[config.mk]
export PLATFORM = asap7
export DESIGN_NAME = instruction_fetch
export DESIGN_NICKNAME = d
export VERILOG_FILES = /design/src/rtl/instruction_fetch.sv
export SDC_FILE = /design/constraint.sdc
export NUM_CORES = 1
export LEC_CHECK = 0
export BUFFER_PORTS_ARGS = -buffer_cell BUFx2_ASAP7_75t_R
export CORE_UTILIZATION = 57
export CORNER = BC
export DETAILED_ROUTE_END_ITERATION = 6
export PLACE_DENSITY = 0.84
export SLEW_MARGIN = 10
export SYNTH_ARGS = -nofsm -noshare
export SYNTH_HDL_FRONTEND = slang
export SYNTH_SLANG_ARGS = --single-unit
[constraint.sdc]
# times in ps, capacitances in fF
create_clock -name clk -period 320 [get_ports clk]
set_input_delay 16 -clock clk [delete_from_list [all_inputs] [get_ports clk]]
set_output_delay 16 -clock clk [all_outputs]
set_load 1 [all_outputs]
[src/rtl/instruction_fetch.sv]
// Instruction fetch: owns the PC, fetches one word at a time over req/ack and
// hands it to decode over valid/ready. Redirects squash wrong-path fetches.
module instruction_fetch #(
  parameter logic [31:0] RESET_PC = 32'h00000000
) (
  input  logic        clk,
  input  logic        reset,
  output logic        imem_req,
  output logic [31:0] imem_addr,
  input  logic        imem_ack,
  input  logic [31:0] imem_rdata,
  output logic [31:0] instruction,
  output logic [31:0] pc_out,
  output logic        instr_valid,
  input  logic        instr_ready,
  input  logic        redirect,
  input  logic [31:0] redirect_pc
);

  localparam logic [1:0] IDLE  = 2'd0;
  localparam logic [1:0] FETCH = 2'd1;
  localparam logic [1:0] HOLD  = 2'd2;
  localparam logic [1:0] DRAIN = 2'd3;

  logic [1:0]  state;
  logic [31:0] pc;
  logic [31:0] target;
  logic [31:0] pcNext;
  logic [31:0] drainAddr;

  assign target    = {redirect_pc[31:2], 2'b00};
  assign pcNext    = pc + 32'd4;
  // In DRAIN a same-cycle redirect must win over the previously latched target.
  assign drainAddr = redirect ? target : pc;

  always_ff @(posedge clk) begin
    if (reset) begin
      state       <= IDLE;
      pc          <= RESET_PC;
      imem_req    <= 1'b0;
      imem_addr   <= RESET_PC;
      instr_valid <= 1'b0;
      instruction <= 32'h0;
      pc_out      <= 32'h0;
    end else begin
      case (state)
        IDLE: begin
          imem_req    <= 1'b1;
          instr_valid <= 1'b0;
          state       <= FETCH;
          if (redirect) begin
            pc        <= target;
            imem_addr <= target;
          end else begin
            imem_addr <= pc;
          end
        end
        FETCH: begin
          if (redirect) begin
            pc          <= target;
            instr_valid <= 1'b0;
            if (imem_ack) begin
              imem_addr <= target;
              state     <= FETCH;
            end else begin
              // Request already on the bus cannot be withdrawn; wait it out.
              state <= DRAIN;
            end
          end else if (imem_ack) begin
            instruction <= imem_rdata;
            pc_out      <= imem_addr;
            instr_valid <= 1'b1;
            imem_req    <= 1'b0;
            state       <= HOLD;
          end
        end
        HOLD: begin
          if (redirect) begin
            pc          <= target;
            instr_valid <= 1'b0;
            imem_req    <= 1'b1;
            imem_addr   <= target;
            state       <= FETCH;
          end else if (instr_valid && instr_ready) begin
            pc          <= pcNext;
            instr_valid <= 1'b0;
            imem_req    <= 1'b1;
            imem_addr   <= pcNext;
            state       <= FETCH;
          end
        end
        DRAIN: begin
          instr_valid <= 1'b0;
          if (redirect) pc <= target;
          if (imem_ack) begin
            imem_addr <= drainAddr;
            state     <= FETCH;
          end
        end
        default: state <= IDLE;
      endcase
    end
  end

endmodule

==> results.md, run 1 <==
- Synth warn: 1
- Final core occ: 0.711
- Endpoints failing setup: 0
- Sequential fraction of the synthesis area: 0.346
- Ant diodes: 0
- CTS tree: done
- Pins Over Slew Limit: 0
- Internal power: 1290 uW
- Root buffer cell: BUFx4
- CTS Buf Count: 17
- Die height: 16.0 um
- Cts repair resizes: 0
- Row count: 51
- WL/cell: 2.22 um
- #FFs+latches synth: 132
- Crit path max fanout: 19
- Startpoint Class: register
- Core area: 192 um2
- Setup TNS: 0 ps
- Clock sink count: 132
- Post-route ant nets: 0
- Area grow syn2layout: 22.8%
- Vias per cell: 7.62
- Switching Power: 552 uW
- Status: finished, final reports clean
- HPWL after DPL: 1800 um
- Total gr overflow: 0
- Clk_skew: 8.43 ps
- Global-route wire length before repair: 4160 um
- WP data required: 370 ps
- All-Layer GR Usage: 0.124
- Worst-Margin Slew: 141 ps
- M3 Wirelength: 1310 um
- Pleak: 0.0822 uW
- Synth area leaders: DFFHQNx1 35%, OA211x2 11%, INVx1 5.3%, NAND2x1 5.3%, BUFx2 5.0%
- F_max: 3660 MHz
- Setup repair after global routing missed its margin: no
- Sequential share of power: 0.395
- Clk Latency, worst-skew pair: 66 ps
- CTS H-tree depth: 4
- Setup Fix Bufs, Post-CTS: 0
- Routed wl M4: 404 um
- Slew margin rel.: 0.559
- Main flop type after synthesis: DFFHQNx1
- Via Count: 9,493
- Switching fraction of total power: 0.300
- Most area-hungry cell type in the Yosys netlist: DFFHQNx1
- Non-Filler Instances: 1,245
- Hold Buf Count CTS: 82
- Share of flip-flops with an asynchronous set or reset: 0
- Vias in the first global route: 8,148
- Overall power: 1840 uW
- Syn Nets: 966
- Clock Path Buffers: 2
- Layout cell share with drive strength beyond 1: 0.475
- Worst vdd ir: 5.33 mV
- Final Hold Fails: 0
- Total Nets Final: 1,199
- Worst Setup SP: state[1]$_SDFFE_PP0P_
- Worst-path clk slew: 13 ps
- Type of element capturing the critical path: register
- Final wirelength: 2770 um
- Placed Cells incl. Taps: 1,104
- First DRT Iteration DRCs: 272
- Worst r2r path cells: 7
- Drt pass-1 iters: 7
- Largest net degree at the start of global routing: 97
- Hold WC Path Type: in -> reg
- FF-to-FF Start: state[1]$_SDFFE_PP0P_
- Max-cap viol count: 0
- Die Area: 255 um2
- R2r endpoint: imem_addr[1]$_SDFFE_PP0P_
- Floorplan die width: 16.0 um
- Top-area cell type share of the netlist area: 0.346
- Synthesized area per cell: 0.124 um2
- Most frequent cell after synthesis: INVx1
- WS Path Type: reg -> reg
- Cell variety after synth: 38
- DR DRC count: 0
- Initial Utilization: 0.579
- Clk pwr share: 0.391
- Number of buffers added on ports: 164
- Cell area power density: 13,500 nW/um2
- Min cycle time layout: 273 ps
- Syn Inst Count: 897
- Setup crit end: imem_addr[1]$_SDFFE_PP0P_
- GPL Wtd Cong: 0.580
- I/O pins: 167
- Netlist Area Pre-Place: 111 um2
- Final period util: 0.853
- CP arrival: 323 ps
- Commonest cells post-synth: 135 x INVx1, 132 x DFFHQNx1, 103 x OA211x2
- Combinational power share: 0.213
- FF-to-FF setup slack: 47 ps
- M2 wire length: 954 um
## metal layers
| metal | vias up | part of all wire | track usage |
|---|---|---|---|
| M7 | - | 0 | 0 |
| M6 | 0 | 0 | 0 |
| M1 | 3606 | - | - |
| M5 | 0 | 0.036 | 0.0374 |
| M2 | 4961 | 0.34 | 0.302 |
| M4 | 114 | 0.15 | 0.0380 |
| M3 | 812 | 0.47 | 0.232 |
## state kept, by name, summed over array words and instances (netlist names)
register     cells
imem_addr       32
instr_valid      1
state            2
pc              32
pc_out          32
instruction     32
imem_req         1
## critical path, cell delays in order (launching register included)
cell,delay (ps)
DFFHQNx1,40
INVx1,33
AND2x2,48
AO32x1,48
BUFx3,33
OR4x1,29
OA21x2,14
NOR2x1,7
## kinds of logic (layout without fill, tap and decap cells)
| family | after synthesis | in the layout | share of synthesized area |
|---|---|---|---|
| AOI/OAI and AO/OA | 289 | 289 | 0.316 |
| and+or+nand+nor | 235 | 235 | 0.194 |
| buffers and inverters | 219 | 465 | 0.111 |
| DFF | 132 | 132 | 0.346 |
| xor gates and xnor gates | 22 | 22 | 0.0319 |
## power groups by stage
stage | Sequential [uW] | Clock (uW) | Combinational, uW
floorplan | 732 | 0 | 285
global placement | 745 | 0 | 354
detailed placement | 745 | 0 | 357
CTS | 727 | 722 | 381
global route | 730 | 744 | 407
finish | 727 | 721 | 393
## stage by stage
| stage | instance area (um2) | hold slack (ps) | setup WS (ps) |
|---|---|---|---|
| finish | 136 | 1.56 | 46.9 |
| global route | 136 | -0.0926 | 41.9 |
| CTS | 134 | 0.0438 | 49.8 |
| detailed placement | 122 | 40.4 | 56.6 |
| global placement | 122 | 40.3 | 57.6 |
| floorplan | 111 | 20.5 | 72.4 |
## worst min path at each step
stage / from / endpoint / slack, ps / depth (start not counted)
3_3_place_gp: imem_addr[7]$_SDFFE_PP0P_ / imem_addr[7]$_SDFFE_PP0P_ / 40 / 1
5_1_grt: imem_rdata[23] / instruction[23]$_SDFFE_PP0P_ / -0.09 / 4
6_report: redirect_pc[6] / imem_addr[6]$_SDFFE_PP0P_ / 2 / 5
3_5_place_dp: imem_addr[8]$_SDFFE_PP0P_ / imem_addr[8]$_SDFFE_PP0P_ / 40 / 1
4_1_cts: imem_rdata[21] / instruction[21]$_SDFFE_PP0P_ / 0.04 / 4
2_1_floorplan: reset / pc[0]$_SDFFE_PP0P_ / 20 / 2
## layout by cell type, fill, tap and decap left out, types with 2 or more instances in the layout
cell          instances
BUFx2               273
INVx1               135
DFFHQNx1            132
OA211x2             103
NAND2x1              67
AO21x1               53
OR2x2                42
OR3x1                40
OA21x2               27
AO221x1              22
BUFx3                22
AOI211x1             20
NOR2x1               20
AND3x1               19
OR4x1                19
AOI21x1              18
BUFx10               16
XNOR2x2              13
AOI221x1             10
OAI21x1               9
AND2x2                8
OR5x1                 8
XOR2x2                8
AO22x1                7
AO32x1                6
NOR3x1                5
OAI22x1               5
INVx5                 5
AO222x2               4
CKINVDCx6p67          4
OR4x2                 3
AND4x1                3
BUFx6f                3
OA22x2                2
INVx6                 2
INVx8                 2
## final cells by class
cell class | count | area [um2]
sequential | 132 | 38.5
timing repair buffer | 298 | 22.3
clock buffer | 19 | 4.04
clock inverter | 13 | 2.43
multi-input combinational | 546 | 60.3
tap | 102 | 2.97
fill | 895 | 55.4
inverter | 135 | 5.90
(Power assumes the default switching activity.)
==> run 2, diff against run 1 <==
CORE_ASPECT_RATIO = 1.4   (was default)
CORE_MARGIN = 1.2   (was default)
==> results.md, run 2 (synthesis gave the netlist of run 1 again) <==
- Ant diodes: 0
- Pins Over Slew Limit: 0
- Endpoints failing setup: 0
- Placed Cells incl. Taps: 1,125
- Vias in the first global route: 8,354
- Max-cap viol count: 0
- CP most frequent cell: OR4x1
- Setup Fix Bufs, Post-CTS: 0
- Initial Utilization: 0.585
- Crit path largest cell delay: 65 ps
- Commonest non-fill, non-tap cells in the layout: 252 x BUFx2, 135 x INVx1, 132 x DFFHQNx1
- Most common cell after layout, fill and taps aside: BUFx2
- Cell area power density: 13,900 nW/um2
- WS Path Type: reg -> reg
- All-Layer GR Usage: 0.119
- F_max: 3610 MHz
- Pleak: 0.0818 uW
- Via Count: 9,308
- Hold_ws: 1.08 ps
- CTS tree: done
- Drt pass-1 iters: 4
- Floorplan die width: 14.2 um
- Area grow syn2layout: 21.3%
- Global-route wire length before repair: 4160 um
- CP arrival: 324 ps
- Hold Buf Count CTS: 82
- Die height: 18.9 um
- M3 Wirelength: 1340 um
- Worst-Margin Slew: 156 ps
- Cell chain of the critical path: OR4x1 -> OR4x1 -> BUFx3 -> OR3x1 -> XNOR2x2 -> OA211x2 -> AOI211x1
- Internal power: 1390 uW
- Slowest cell on crit path: OR4x1
- Total Nets Final: 1,176
- DR DRC count: 0
- Final Hold Fails: 0
- Setup TNS: 0 ps
- Clk pwr share: 0.407
- Number of buffers added on ports: 164
- Hold WC Path Type: in -> reg
- First DRT Iteration DRCs: 271
- M2 wire length: 890 um
- I/O pins: 167
- Clk Latency, worst-skew pair: 62 ps
- Clk_skew: 5.11 ps
- Crit path max fanout: 18
- Final period util: 0.866
- Type of element capturing the critical path: register
- Sequential share of power: 0.389
- Switching Power: 486 uW
- Layout cell share with drive strength beyond 1: 0.464
- Clock Path Buffers: 2
- Slew margin rel.: 0.512
- Routed wl M4: 395 um
- Largest net degree at the start of global routing: 54
- Worst vdd ir: 4.53 mV
- Final core occ: 0.710
- GPL Wtd Cong: 0.557
- Min cycle time layout: 277 ps
- Status: finished, final reports clean
- Total gr overflow: 0
- Combinational power share: 0.205
- Post-route ant nets: 0
- Root buffer cell: BUFx4
- CTS Buf Count: 17
- Cts repair resizes: 0
- Final wirelength: 2710 um
- Worst-path clk slew: 13 ps
- WP data required: 367 ps
- WL/cell: 2.19 um
- Core area: 190 um2
- Switching fraction of total power: 0.259
- Die Area: 269 um2
- Row count: 60
- Vias per cell: 7.51
- HPWL after DPL: 1840 um
- Startpoint Class: register
- Setup repair after global routing missed its margin: no
- CTS H-tree depth: 4
- Non-Filler Instances: 1,240
- Clock sink count: 132
run 2: final timing paths:
check,from,cells after the start,slack (ps),end
max,pc[8]$_SDFFE_PP0P_,7,43,pc[14]$_SDFFE_PP0P_
min,redirect_pc[28],5,1,pc[28]$_SDFFE_PP0P_
max reg2reg,pc[8]$_SDFFE_PP0P_,7,43,pc[14]$_SDFFE_PP0P_
min reg2reg,imem_addr[7]$_SDFFE_PP0P_,1,41,imem_addr[7]$_SDFFE_PP0P_
run 2: worst max-delay path: cells and delay by family (launching register included):
| kind | cells | cell delay (ps) |
|---|---|---|
| and+or+nand+nor | 3 | 125 |
| buffers and inverters | 1 | 31 |
| xor gates and xnor gates | 1 | 19 |
| DFF | 1 | 51 |
| AOI/OAI and AO/OA | 2 | 33 |
run 2: final cells by class:
| cell class | count | area (um2) |
|---|---|---|
| Sequential cell | 132 | 38.5 |
| Clock buffer | 29 | 5.74 |
| Multi-Input combinational cell | 546 | 60.3 |
| Timing Repair Buffer | 275 | 20.6 |
| Inverter | 135 | 5.90 |
| Fill cell | 951 | 55.1 |
| Clock inverter | 3 | 0.248 |
| Tap cell | 120 | 3.50 |
run 2: through the flow:
step	cell area, um2	setup slack, ps	power, uW
2_1_floorplan	111	72.4	1020
3_3_place_gp	123	47.7	1100
3_5_place_dp	123	46.1	1100
4_1_cts	135	47.1	1870
5_1_grt	135	37.7	1910
6_report	135	42.8	1870
run 2: routing by layer:
metal / vias up / global-route usage / share of wire
M5: 0 / 0.0303 / 0.031
M6: 0 / 0 / 0
M1: 3560 / - / -
M4: 109 / 0.0320 / 0.15
M3: 829 / 0.253 / 0.49
M7: - / 0 / 0
M2: 4810 / 0.261 / 0.33
run 2: power groups by stage:
| stage | clock, uW | combinational [uW] | sequential (uW) |
|---|---|---|---|
| after floorplan | 0 | 285 | 732 |
| after global placement | 0 | 354 | 744 |
| after detailed placement | 0 | 357 | 745 |
| after CTS | 765 | 381 | 728 |
| after global routing | 782 | 399 | 731 |
| final | 762 | 384 | 728 |
==> run 3, diff against run 2 <==
ABC_AREA = 1   (was default)
PLACE_DENSITY = 0.83   (was 0.84)
clock period = 295 ps   (was 320 ps; I/O delays follow)
==> results.md, run 3 <==
- Min cycle time layout: 274 ps
- Overall power: 2120 uW
- Layout cell share with drive strength beyond 1: 0.402
- Die Area: 280 um2
- Slowest cell on crit path: INVx1
- Crit path largest cell delay: 58 ps
- Worst Hold Endpoint: state[1]$_SDFFE_PP0P_
- Routed wl M4: 237 um
- Vias in the first global route: 9,362
- Cell area power density: 14,300 nW/um2
- Largest net degree at the start of global routing: 73
- Startpoint Class: register
- Setup repair after global routing missed its margin: no
- CTS H-tree depth: 4
- Cell chain of the critical path: INVx2 -> NOR2x2 -> BUFx6f -> NOR2x1 -> INVx1 -> NOR2x1 -> AOI211x1 -> BUFx2 -> AOI21x1 -> BUFx2
- Type of element capturing the critical path: register
- Pins Over Slew Limit: 0
- Setup Fix Bufs, Post-CTS: 0
- Final wirelength: 2790 um
- Clock Path Buffers: 2
- All-Layer GR Usage: 0.123
- Final worst slack: 20.7 ps
- Commonest cells post-synth: 154 x NAND2x1, 151 x INVx1, 132 x DFFHQNx1
- R2r endpoint: imem_addr[18]$_SDFFE_PP0P_
- FF-to-FF setup slack: 21 ps
- Setup TNS: 0 ps
- WP data required: 353 ps
- CTS Buf Count: 17
- Cts repair resizes: 0
- Hold_ws: 2.65 ps
- Ant diodes: 0
- Most area-hungry cell type in the Yosys netlist: DFFHQNx1
- Hold Buf Count CTS: 181
- Clock sink count: 132
- Min-delay src: imem_ack
- Row count: 62
- Worst r2r path cells: 10
- WS Path Type: reg -> reg
- Core area: 201 um2
- CP arrival: 333 ps
- Clk Latency, worst-skew pair: 64 ps
- Final core occ: 0.737
- CP delay by family, top: buffers and inverters
- #FFs+latches synth: 132
- Crit path max fanout: 49
- Worst Setup SP: state[0]$_SDFFE_PP0P_
- Synthesized area per cell: 0.116 um2
- Total gr overflow: 0
- Netlist Area Pre-Place: 116 um2
- Initial Utilization: 0.580
- Number of buffers added on ports: 164
- WL/cell: 1.92 um
- Clk_skew: 4.00 ps
- M3 Wirelength: 1540 um
- Post-route ant nets: 0
- Area grow syn2layout: 27.1%
- Final period util: 0.930
- DR DRC count: 0
- Die height: 19.3 um
- Sequential fraction of the synthesis area: 0.331
- M2 wire length: 901 um
- Worst vdd ir: 5.75 mV
- CTS tree: done
- Total Nets Final: 1,387
- Hold WC Path Type: in -> reg
- Vias per cell: 6.73
- Via Count: 9,799
- Slew margin rel.: 0.563
- Global-route wire length before repair: 4470 um
- Fill count: 973
- Status: finished, final reports clean
- Path length in cells of the critical path: 10
- I/O pins: 167
- Drt pass-1 iters: 4
- Worst-Margin Slew: 140 ps
- Max-cap viol count: 0
- Floorplan die width: 14.5 um
- Final Hold Fails: 0
- Worst-path clk slew: 12 ps
- Post-Place Worst Slack: 40.5 ps
- Cell variety after synth: 28
- HPWL after DPL: 1810 um
- Hold Crit Depth: 4
- Top-area cell type share of the netlist area: 0.331
- Share of flip-flops with an asynchronous set or reset: 0
- Endpoints failing setup: 0
- Synth area leaders: DFFHQNx1 33%, NAND2x1 12%, NOR2x1 8.3%, OA211x2 6.6%, AOI21x1 6.4%
- First DRT Iteration DRCs: 187
- Synth warn: 1
- F_max: 3650 MHz
- GPL Wtd Cong: 0.564
- Syn Inst Count: 1,003
- Most frequent cell after synthesis: NAND2x1
- Syn Nets: 1,072
- Worst path bufs/invs: 5
- Most common cell after layout, fill and taps aside: BUFx2
- Main flop type after synthesis: DFFHQNx1
- Root buffer cell: BUFx4
- FF-to-FF Start: state[0]$_SDFFE_PP0P_
- Pleak: 0.0860 uW
- Commonest non-fill, non-tap cells in the layout: 347 x BUFx2, 154 x NAND2x1, 151 x INVx1
-- run 3: cell count changes after synthesis, moves of 18 or more --
cell     change
AOI21x1     +46
OA211x2     -37
NOR2x1      +91
OAI21x1     +37
AO221x1     -22
OR2x2       -39
BUFx2       -20
OR3x1       -40
NAND2x1     +87
OR4x1       -18
AO21x1      +22
-- run 3: stage by stage --
stage / area [um2] / cells
detailed placement: 129 / 1241
global placement: 129 / 1241
floorplan: 116 / 1003
finish: 148 / 1455
CTS: 148 / 1454
global route: 148 / 1455
-- run 3: area by class of cell --
| cell class | instances | area, um2 | share of cell area |
|---|---|---|---|
| Inverter | 155 | 6.84 | 0.0462 |
| Timing Repair Buffer | 363 | 26.9 | 0.182 |
| Sequential cell | 132 | 38.5 | 0.260 |
| Clock buffer | 23 | 4.90 | 0.0331 |
| Tap cell | 124 | 3.62 | 0.0244 |
| Multi-Input combinational cell | 649 | 66.0 | 0.446 |
| Clock inverter | 9 | 1.17 | 0.00788 |
-- run 3: worst max-delay path by stage --
stage,endpoint,slack (ps)
6_report,imem_addr[18]$_SDFFE_PP0P_,21
5_1_grt,imem_addr[18]$_SDFFE_PP0P_,6
4_1_cts,imem_addr[18]$_SDFFE_PP0P_,21
3_5_place_dp,imem_addr[18]$_SDFFE_PP0P_,41
3_3_place_gp,imem_addr[17]$_SDFFE_PP0P_,43
2_1_floorplan,pc[22]$_SDFFE_PP0P_,94
-- run 3: where the power goes --
group / switching, uW / total [uW] / internal (uW) / leakage, uW
sequential: 53.5 / 809 / 755 / 0.0214
clock: 321 / 814 / 493 / 0.00548
combinational: 255 / 499 / 243 / 0.0591
total: 630 / 2120 / 1490 / 0.0860
-- run 3: cells by family (layout without fill, tap and decap cells) --
kind of cell / after synthesis / after routing / synth area share
AOI/OAI and AO/OA: 316 / 316 / 0.305
xor gates and xnor gates: 2 / 2 / 0.00275
buffers and inverters: 222 / 550 / 0.102
DFF: 132 / 132 / 0.331
and+or+nand+nor: 331 / 331 / 0.259
-- run 3: worst reg2reg max path, stage delays in order, from the launching register on --
cell and delay, ps:
DFFHQNx1 50, INVx2 13, NOR2x2 11, BUFx6f 31, NOR2x1 21, INVx1 58, NOR2x1 34, AOI211x1 13
BUFx2 17, AOI21x1 7, BUFx2 14
-- run 3: layer usage --
metal	part of all wire	GRT usage	vias up
M4	0.085	0.0265	131
M6	0	0	0
M2	0.32	0.242	5233
M7	0	0	-
M5	0.042	0.0361	0
M1	-	-	3882
M3	0.55	0.287	553
